## config.mk

```make
export PLATFORM = ihp-sg13g2
export DESIGN_NAME = lsu_bus_adapter
export DESIGN_NICKNAME = d
export VERILOG_FILES = /design/src/rtl/lsu_pkg.sv /design/src/rtl/lsu_load_align.sv /design/src/rtl/lsu_bus_adapter.sv
export SDC_FILE = /design/constraint.sdc
export NUM_CORES = 1
export LEC_CHECK = 0
export ABC_CLOCK_PERIOD_IN_PS = 2700
export BUFFER_PORTS_ARGS = -buffer_cell sg13g2_buf_2
export CAP_MARGIN = 20
export CORE_MARGIN = 22
export CORE_UTILIZATION = 45
export CTS_CLUSTER_DIAMETER = 60
export DETAILED_ROUTE_END_ITERATION = 8
export HOLD_SLACK_MARGIN = 0.1
export PLACE_DENSITY = 0.73
export SETUP_SLACK_MARGIN = 0.3
export SLEW_MARGIN = 15
export SYNTH_ARGS = -nofsm -noshare
export SYNTH_HDL_FRONTEND = slang
export SYNTH_SLANG_ARGS = --single-unit
```

## constraint.sdc

```tcl
create_clock -name clk -period 2.7 [get_ports clk]
set_input_delay 0.405 -clock clk [delete_from_list [all_inputs] [get_ports clk]]
set_output_delay 0.405 -clock clk [all_outputs]
set_load 0.02 [all_outputs]
```

## src/rtl/lsu_pkg.sv

```systemverilog
// Shared types for the load/store bus adapter.
//   - FSM state encoding
//   - mem_write and size_load code points from the core
//   - access-size classification and load-code helpers
package lsu_pkg;

  typedef enum logic [1:0] {
    IDLE = 2'b00,
    REQ  = 2'b01,
    WAIT = 2'b10,
    DONE = 2'b11
  } lsu_state_e;

  typedef enum logic [1:0] {
    MW_NONE = 2'b00,
    MW_B    = 2'b01,
    MW_H    = 2'b10,
    MW_W    = 2'b11
  } mem_write_e;

  typedef enum logic [2:0] {
    LD_B  = 3'b000,
    LD_H  = 3'b001,
    LD_W  = 3'b010,
    LD_BU = 3'b100,
    LD_HU = 3'b101
  } size_load_e;

  typedef enum logic [1:0] {
    SZ_B = 2'b00,
    SZ_H = 2'b01,
    SZ_W = 2'b10
  } acc_size_e;

  // Context latched at request time, used when the response returns
  typedef struct packed {
    logic       rd;
    logic [1:0] off;
    logic [2:0] size_load;
  } ld_ctx_t;

  // Undefined load codes carry no alignment constraint; they fail in DONE
  function automatic acc_size_e load_size(input logic [2:0] code);
    acc_size_e sz;
    case (code)
      LD_H, LD_HU: sz = SZ_H;
      LD_W:        sz = SZ_W;
      default:     sz = SZ_B;
    endcase
    return sz;
  endfunction

  function automatic logic load_code_ok(input logic [2:0] code);
    logic ok;
    case (code)
      LD_B, LD_H, LD_W, LD_BU, LD_HU: ok = 1'b1;
      default:                        ok = 1'b0;
    endcase
    return ok;
  endfunction

endpackage

```

## src/rtl/lsu_load_align.sv

```systemverilog
// Load data steering: selects byte/half lane of the bus word and extends it.
// Ports:
//   word      - raw 32-bit read word from the bus
//   off       - byte offset of the access within the word
//   size_load - funct3 load code
//   data      - extended result (0 for undefined codes)
//   code_ok   - size_load is a defined load code
module lsu_load_align
  import lsu_pkg::*;
(
  input  logic [31:0] word,
  input  logic [1:0]  off,
  input  logic [2:0]  size_load,
  output logic [31:0] data,
  output logic        code_ok
);

  logic [7:0]  byte_sel;
  logic [15:0] half_sel;

  // Lane select
  always_comb begin
    byte_sel = word[7:0];
    case (off)
      2'd0:    byte_sel = word[7:0];
      2'd1:    byte_sel = word[15:8];
      2'd2:    byte_sel = word[23:16];
      default: byte_sel = word[31:24];
    endcase
    half_sel = off[1] ? word[31:16] : word[15:0];
  end

  // Extension
  always_comb begin
    data    = '0;
    code_ok = load_code_ok(size_load);
    case (size_load)
      LD_B:    data = {{24{byte_sel[7]}}, byte_sel};
      LD_H:    data = {{16{half_sel[15]}}, half_sel};
      LD_W:    data = word;
      LD_BU:   data = {24'd0, byte_sel};
      LD_HU:   data = {16'd0, half_sel};
      default: data = '0;
    endcase
  end

endmodule

```

## src/rtl/lsu_bus_adapter.sv

```systemverilog
// Load/store adapter between the single-cycle core and a req/gnt/rvalid bus.
// Ports:
//   clk, reset          - clock, async active-low reset
//   addr, wdata         - effective address and store data from the core
//   mem_write           - 00 none, 01 SB, 10 SH, 11 SW (write beats read)
//   mem_read, size_load - load request and funct3 load code
//   rdata               - extended load data, valid in the DONE cycle
//   stall               - core hold (combinational)
//   err                 - one-cycle misalign / timeout / bad-code pulse (combinational)
//   bus_*               - registered request side, gnt/rvalid/rdata response side
module lsu_bus_adapter
  import lsu_pkg::*;
#(
  parameter int unsigned AW      = 32,
  parameter int unsigned DW      = 32,
  parameter int unsigned TIMEOUT = 255
) (
  input  logic          clk,
  input  logic          reset,
  input  logic [AW-1:0] addr,
  input  logic [DW-1:0] wdata,
  input  logic [1:0]    mem_write,
  input  logic          mem_read,
  input  logic [2:0]    size_load,
  output logic [DW-1:0] rdata,
  output logic          stall,
  output logic          err,
  output logic          bus_req,
  output logic          bus_we,
  output logic [AW-1:0] bus_addr,
  output logic [3:0]    bus_be,
  output logic [DW-1:0] bus_wdata,
  input  logic          bus_gnt,
  input  logic          bus_rvalid,
  input  logic [DW-1:0] bus_rdata
);

  localparam int unsigned CW = $clog2(TIMEOUT + 1);

  lsu_state_e state_q, state_d;
  logic [CW-1:0] cnt_q;
  ld_ctx_t       ctx_q;
  logic          done_err_q;

  logic          wr_acc, acc, misalign, timeout_hit;
  acc_size_e     acc_size;
  logic [3:0]    be_c;
  logic [DW-1:0] wdata_c;
  logic [31:0]   ld_data;
  logic          ld_ok;

  logic stall_c, err_c, start, respond, abort, drop_req;

  // Access classification, byte enables and store-lane replication
  always_comb begin
    wr_acc   = (mem_write != MW_NONE);
    acc      = wr_acc | mem_read;
    acc_size = load_size(size_load);
    be_c     = 4'b1111;
    wdata_c  = wdata;
    if (wr_acc) begin
      case (mem_write)
        MW_B: begin
          acc_size = SZ_B;
          be_c     = 4'b0001 << addr[1:0];
          wdata_c  = {4{wdata[7:0]}};
        end
        MW_H: begin
          acc_size = SZ_H;
          be_c     = 4'b0011 << addr[1:0];
          wdata_c  = {2{wdata[15:0]}};
        end
        default: begin
          acc_size = SZ_W;
          be_c     = 4'b1111;
          wdata_c  = wdata;
        end
      endcase
    end
    misalign = ((acc_size == SZ_H) && addr[0]) ||
               ((acc_size == SZ_W) && (addr[1:0] != 2'b00));
  end

  assign timeout_hit = (cnt_q == CW'(TIMEOUT - 1));

  // FSM next-state and control strobes
  always_comb begin
    state_d  = state_q;
    stall_c  = 1'b0;
    err_c    = 1'b0;
    start    = 1'b0;
    respond  = 1'b0;
    abort    = 1'b0;
    drop_req = 1'b0;
    case (state_q)
      IDLE: begin
        if (acc) begin
          if (misalign) begin
            err_c = 1'b1;
          end else begin
            stall_c = 1'b1;
            start   = 1'b1;
            state_d = REQ;
          end
        end
      end
      REQ: begin
        stall_c = 1'b1;
        if (bus_gnt && bus_rvalid) begin
          respond  = 1'b1;
          drop_req = 1'b1;
          state_d  = DONE;
        end else if (timeout_hit) begin
          abort    = 1'b1;
          drop_req = 1'b1;
          state_d  = DONE;
        end else if (bus_gnt) begin
          drop_req = 1'b1;
          state_d  = WAIT;
        end
      end
      WAIT: begin
        stall_c = 1'b1;
        if (bus_rvalid) begin
          respond = 1'b1;
          state_d = DONE;
        end else if (timeout_hit) begin
          abort   = 1'b1;
          state_d = DONE;
        end
      end
      DONE: begin
        err_c   = done_err_q;
        state_d = IDLE;
      end
      default: state_d = IDLE;
    endcase
  end

  // Combinational outputs are forced low while reset is asserted
  assign stall = reset & stall_c;
  assign err   = reset & err_c;

  always_ff @(posedge clk or negedge reset) begin
    if (!reset) state_q <= IDLE;
    else        state_q <= state_d;
  end

  // Access timeout counter
  always_ff @(posedge clk or negedge reset) begin
    if (!reset) begin
      cnt_q <= '0;
    end else if (state_q == IDLE) begin
      cnt_q <= '0;
    end else if ((state_q == REQ) || (state_q == WAIT)) begin
      cnt_q <= cnt_q + CW'(1);
    end
  end

  lsu_load_align u_load_align (
    .word      (bus_rdata),
    .off       (ctx_q.off),
    .size_load (ctx_q.size_load),
    .data      (ld_data),
    .code_ok   (ld_ok)
  );

  // Request registers and response capture
  always_ff @(posedge clk or negedge reset) begin
    if (!reset) begin
      bus_req    <= 1'b0;
      bus_we     <= 1'b0;
      bus_addr   <= '0;
      bus_be     <= '0;
      bus_wdata  <= '0;
      rdata      <= '0;
      ctx_q      <= '0;
      done_err_q <= 1'b0;
    end else begin
      if (start) begin
        bus_req         <= 1'b1;
        bus_we          <= wr_acc;
        bus_addr        <= {addr[AW-1:2], 2'b00};
        bus_be          <= be_c;
        bus_wdata       <= wdata_c;
        ctx_q.rd        <= ~wr_acc;
        ctx_q.off       <= addr[1:0];
        ctx_q.size_load <= size_load;
      end else if (drop_req) begin
        bus_req <= 1'b0;
      end

      if (respond) begin
        rdata      <= (ctx_q.rd && ld_ok) ? DW'(ld_data) : '0;
        done_err_q <= ctx_q.rd & ~ld_ok;
      end else if (abort) begin
        rdata      <= '0;
        done_err_q <= 1'b1;
      end else if (state_q == DONE) begin
        rdata      <= '0;
        done_err_q <= 1'b0;
      end
    end
  end

endmodule

```

==> impl_metrics.ini, run 1 <==
[run_status]
outcome = complete, but fails checks
failing_checks = max-fanout violations

[route]
drt_drc_violations_left = 0
antenna_left = 0
routedWlPerCell_microns = 31.80
detail_route.wirelength_mm = 25.06
drt_pass1_iterations = 4
drt_via_density = 6.038
count_of_routing_violations_after_the_opening_detailed_route_iteration = 208
via_count = 4758

[sta]
timing_hold_violations_final = 0
totalNegativeSetupSlack_ns = 0
clock_skew_ns = 0.01247
worst_slack_ns = 0.8440
worstMarginPinSlew_ns = 0.4798
timing_max_transition_violations_final = 0
setup_violations = 0
rsz0062_at_grt = false
timing.max_slew.rel_slack = 0.8086
max_clock_freq_mhz = 538.8
portion_of_the_clock_cycle_consumed_by_the_worst_path_in_the_final_layout = 0.6874
drv_fanout = 1
min_period_ns = 1.856

[cells_and_area]
fillers = 1075
finish.cell_count_without_fillers = 788
regArea_sq_um = 5732
insertedDiodeCount = 0
final_net_count = 885
utilization = 0.6157
post_route_cells_drive_above_1_share = 0.3299
design_area_sq_um = 13720
most-common-layout-cells = buf_2 (209), dfrbpq_1 (117), mux2_1 (106)
mostFrequentLayoutCell = buf_2
areaGrowthSynthToFinish_pct = 32.86
area_of_combinational_cells_with_multiple_inputs_sq_um = 4077

[clock_network]
cts_resized = 0
cts-root-buf = buf_8
post_cts_hold_buffer_count = 0
tritoncts = done
cts.path.max_buffers = 3
clock_sink_count = 117
cts_inserted_buffers = 49
cts_setup_buffers = 0
register_clock_pin_slew_on_the_reported_worst_setup_and_hold_paths_ns = 0.02
htree_num_levels = 5
insertion_delay_to_the_later_sink_of_the_worst_skew_pair_ns = 0.36

[placement]
hpwl_mm = 20.23
gp_routability_congestion = 0.6351
pre_cts_ws_ns = 0.7325
placement.io_buffers = 207
placedInstanceArea_sq_um = 12160
placedCellCount = 728

[worst_hold_path]
min_path_type = primary input to register
hold_path_depth = 2

[worst_setup_path]
crit_top_cell = buf_2
critPathSlowestCell = xnor2_1
worst-endpoint-arrival_ns = 1.45
critPathCaptureType = output port
critical_path_required_ns = 2.30
r2r_cells = 8
worst-setup-path-type = primary input to output port
start_kind = primary input
cp_slowest_stage_delay_ns = 0.15
crit_path_max_fanout = 6
cells_along_the_critical_path = buf_2 -> buf_1 -> xnor2_1 -> nor2b_1 -> a22oi_1 -> nand2b_1 -> a21oi_1 -> buf_2

[global_routing]
grt_pass1_vias = 5151
grt_first_pass_wirelength_mm = 37.78
overflow = 0
globalRouteTotalUtil = 0.08675
grt_max_degree = 17
antenna_found_initial = 0

[floorplanning]
placeableCoreArea_sq_um = 22290
boundaryPins = 210
die_area_sq_um = 38220
chipHeight_microns = 195.5
taps = 0
floorplan.die.width_microns = 195.5
initial_core_utilization = 0.4634
rows = 39

[logic_synthesis]
syn_avg_cell_area_sq_um = 20.49
synth-seq-area-share = 0.5549
yosysUniqueCellTypes = 30
ys_top_cells_by_area = dfrbpq_1 (55%), mux2_1 (19%), nand2_1 (3.3%), o21ai_1 (3.1%), a22oi_1 (2.4%)
yosysTopAreaCellShare = 0.5549
synthesis.yosys.warnings = 1
netlist_area_sq_um = 10330
synth_area_leader_cell = dfrbpq_1
yosys_register_bits = 117
syn-instance-count = 504

[run]
drv_cap = 0

[pwr]
cellPowerDensity_nw_per_um2 = 587.5
worst_ir_drop_vdd_mv = 6.005
power.static_leakage_nw = 658.2
==> final timing paths <==
path | startpoint | endpoint | slack (ns)
max reg2reg | cnt_q[3] | rdata[24] | 1.02
max | mem_write[0] | stall | 0.84
min reg2reg | rdata[9] | rdata[9] | 0.28
min in group asynchronous | reset | bus_addr[8] | 0.28
min | addr[4] | bus_addr[4] | 0.24
max in group asynchronous | reset | bus_wdata[19] | 1.44
==> per-layer routing <==
layer,global-route usage,vias up,routed length [microns]
Metal5,0,-,5
Metal4,0.0004619,4,615
Metal2,0.2149,2226,13030
Metal1,-,2428,-
Metal3,0.1400,100,11400
==> where the power goes <==
part	switching (mW)	internal, mW
sequential	0.284	3.27
clock	0.685	1.76
combinational	1.08	0.977
total	2.05	6.01
==> worst max-delay path, delay by kind of cell <==
family / cells / cell delay, ns
buf+inv: 3 / 0.35
compound gates: 2 / 0.29
simple gates: 2 / 0.25
xor+xnor: 1 / 0.15
==> flip-flops by register name (all words and copies together) (netlist names) <==
name	cells
done_err_q	1
bus_addr	30
bus_wdata	32
bus_req	1
bus_be	4
state_q	2
ctx_q	6
cnt_q	8
bus_we	1
rdata	32
==> through the flow <==
step | hold WS [ns] | total power [mW]
detailed placement | 0.2785 | 5.636
global route | 0.2053 | 8.385
finish | 0.2390 | 8.062
CTS | 0.2181 | 8.096
global placement | 0.2718 | 5.579
floorplan | 0.2734 | 4.878
==> area by class of cell <==
cell class                 count  area share
clock buffer                  49      0.1096
clock inverter                11    0.004363
inverter                       9    0.003570
multi-input combinational    337      0.2971
sequential                   117      0.4176
tie                            2    0.001058
timing repair buffer         263      0.1667
==> Yosys cell counts <==
| library cell | instances |
|---|---|
| dfrbpq_1 | 117 |
| mux2_1 | 106 |
| nand2_1 | 47 |
| o21ai_1 | 35 |
| nor2_1 | 24 |
| a22oi_1 | 23 |
| nor2b_1 | 19 |
| buf_1 | 18 |
| nand2b_1 | 18 |
| a221oi_1 | 17 |
| a21oi_1 | 16 |
| buf_2 | 9 |
| inv_1 | 9 |
| nor3_1 | 8 |
| buf_8 | 7 |
| buf_4 | 6 |
| nand3_1 | 5 |
| a21o_1 | 3 |
| and2_1 | 2 |
| and3_1 | 2 |
| nand3b_1 | 2 |
| or2_1 | 2 |
| xnor2_1 | 2 |
| nand2_2 | 1 |
| nand4_1 | 1 |
| nor2_2 | 1 |
| nor4_1 | 1 |
| or3_1 | 1 |
| tielo | 1 |
| xor2_1 | 1 |
==> kinds of logic after synthesis <==
family	count (synthesis)	share of synthesized area
and+or+nand+nor	134	0.1077
DFF	117	0.5549
muxes	106	0.1862
AOI/OAI and AO/OA	94	0.09653
buffers and inverters	49	0.04971
xor gates and xnor gates	3	0.004216
other	1	0.0007027
Note: power is estimated with default switching activity, not from simulation.
==> run 2, diff against run 1 <==
Settings changed: ABC_CLOCK_PERIOD_IN_PS 2700 to 1690, PLACE_DENSITY 0.73 to 0.76.
Clock period 2.7 ns to 1.69 ns, I/O delays scaled along.
==> run 2 against run 1 <==
  * The run still ends with max-fanout violations unresolved
  * Critical path depth shrank 3
  * Clock-buffer cell count is the same
  * Combinational power grew 72%
  * Wire length grew 12%
  * Setup slack lost 0.53 ns
  * Clock power grew 62%
  * Utilization grew 4.5 points
  * Final area grew 7.4%
  * Via count grew 9.2%
  * Sequential power grew 60%
  * Sequential share of layout area shrank 2.9 points
  * Worst hold slack lost 0.12 ns
==> impl_metrics.ini, run 2 (synthesis results as in run 1) <==
[placement]
hpwl_mm = 20.47
placement.io_buffers = 207
placedInstanceArea_sq_um = 12240
pre_cts_ws_ns = 0.1630
gp_routability_congestion = 0.6224
placedCellCount = 737

[run]
drv_cap = 0

[cells_and_area]
insertedDiodeCount = 0
most-common-layout-cells = buf_2 (222), dfrbpq_1 (116), mux2_1 (106)
mostFrequentLayoutCell = buf_2
area_of_combinational_cells_with_multiple_inputs_sq_um = 4110
areaGrowthSynthToFinish_pct = 42.67
utilization = 0.6611
final_net_count = 952
post_route_cells_drive_above_1_share = 0.3310
reg.largest.list = bus_wdata: 32 flops, rdata: 32 flops, bus_addr: 30 flops
design_area_sq_um = 14740
regArea_sq_um = 5734
finish.cell_count_without_fillers = 855
fillers = 997

[sta]
timing_hold_violations_final = 0
rsz0062_at_grt = true
setup_violations = 0
finalHoldWorstSlack_ns = 0.1148
totalNegativeSetupSlack_ns = 0
drv_fanout = 1
portion_of_the_clock_cycle_consumed_by_the_worst_path_in_the_final_layout = 0.8119
clock_skew_ns = 0.01733
worstMarginPinSlew_ns = 0.4358
timing_max_transition_violations_final = 0
max_clock_freq_mhz = 728.8
timing.max_slew.rel_slack = 0.8262
worst_slack_ns = 0.3178
min_period_ns = 1.372

[floorplanning]
taps = 0
initial_core_utilization = 0.4634
placeableCoreArea_sq_um = 22290
rows = 39
chipHeight_microns = 195.5
floorplan.die.width_microns = 195.5
die_area_sq_um = 38220
boundaryPins = 210

[run_status]
outcome = complete, but fails checks
failing_checks = max-fanout violations

[worst_setup_path]
critPathCaptureType = output port
worst-endpoint-arrival_ns = 1.12
cp_slowest_stage_delay_ns = 0.21
start_kind = register
crit_path_max_fanout = 7
worst-setup-path-type = register to output port
worst_path_dominant_cell_family = buffers and inverters
worstPathBufferInverterCount = 2
critPathSlowestCell = dfrbpq_1
cells_along_the_critical_path = buf_4 -> and2_2 -> nand3_1 -> o21ai_1 -> buf_2
critical_path_required_ns = 1.44

[pwr]
clock_power_frac = 0.301
power.static_leakage_nw = 619.6
worst_ir_drop_vdd_mv = 14.10
swShare = 0.2602
p_comb_frac = 0.268
cellPowerDensity_nw_per_um2 = 894.7
power.sequential.fraction = 0.431
total_switching_power_mw = 3.431
cell_internal_pwr_mw = 9.754
p_total_mw = 13.18

[clock_network]
cts-root-buf = buf_8
tritoncts = done
clock_sink_count = 117
cts_inserted_buffers = 49
cts.path.max_buffers = 3
htree_num_levels = 5
insertion_delay_to_the_later_sink_of_the_worst_skew_pair_ns = 0.37
register_clock_pin_slew_on_the_reported_worst_setup_and_hold_paths_ns = 0.02

[global_routing]
antenna_found_initial = 0
grt_first_pass_wirelength_mm = 41.18
globalRouteTotalUtil = 0.09551
grt_pass1_vias = 5449
overflow = 0
grt_max_degree = 17

[route]
detail_route.wirelength_mm = 27.98
drt_via_density = 6.077
routedWlPerCell_microns = 32.72
via_count = 5196
count_of_routing_violations_after_the_opening_detailed_route_iteration = 358
antenna_left = 0
drt_drc_violations_left = 0
drt_pass1_iterations = 4

[worst_hold_path]
min_path_type = primary input to register
-- run 2: cell count changes in the layout (fill, tap and decap cells not counted), sizes merged --
cell	change
dlygate4sd3	+49
buf	+18
-- run 2: area by class of cell --
class,count,share of cell area
clock buffers,49,0.1021
clock inverters,11,0.004063
inverters,9,0.003324
multi-input cells,337,0.2789
flip-flops and latches,117,0.3891
tie cells,2,0.0009850
repair buffers,330,0.2216
-- run 2: power by group through the flow --
stage	clock network, mW	logic (mW)	registers [mW]
after floorplan	0	1.73	6.07
final	3.97	3.54	5.68
after detailed placement	0	3.37	5.69
after global placement	0	3.26	5.67
after global routing	4.14	3.80	5.78
after CTS	3.97	3.49	5.68
-- run 2: per-layer routing --
layer	GRT usage	wire [microns]
Metal5	0	37
Metal4	0.006697	1374
Metal3	0.1423	11570
Metal2	0.2457	15000
-- run 2: path summary, 6_finish.rpt --
check                           start      endpoint  cells past startpoint  slack (ns)
setup / recovery           state_q[1]           err                      5        0.32
hold / removal               wdata[5]  bus_wdata[5]                      2        0.11
setup reg to reg             cnt_q[3]     rdata[21]                      6        0.41
hold reg to reg              rdata[5]      rdata[5]                      2        0.28
max in group asynchronous       reset     rdata[20]                      4        0.83
min in group asynchronous       reset      cnt_q[6]                      1        0.19
-- run 2: timing repair --
| action | 4_1_cts | 5_1_grt |
|---|---|---|
| setup endpoints to repair | 4 | 11 |
| cloned | 0 | 0 |
| hold buffers | 44 | 5 |
| pin swaps | 2 | 4 |
| resized for setup | 10 | 4 |
| endpoints found under the hold margin | 44 | 5 |
| setup buffers | 6 | 3 |
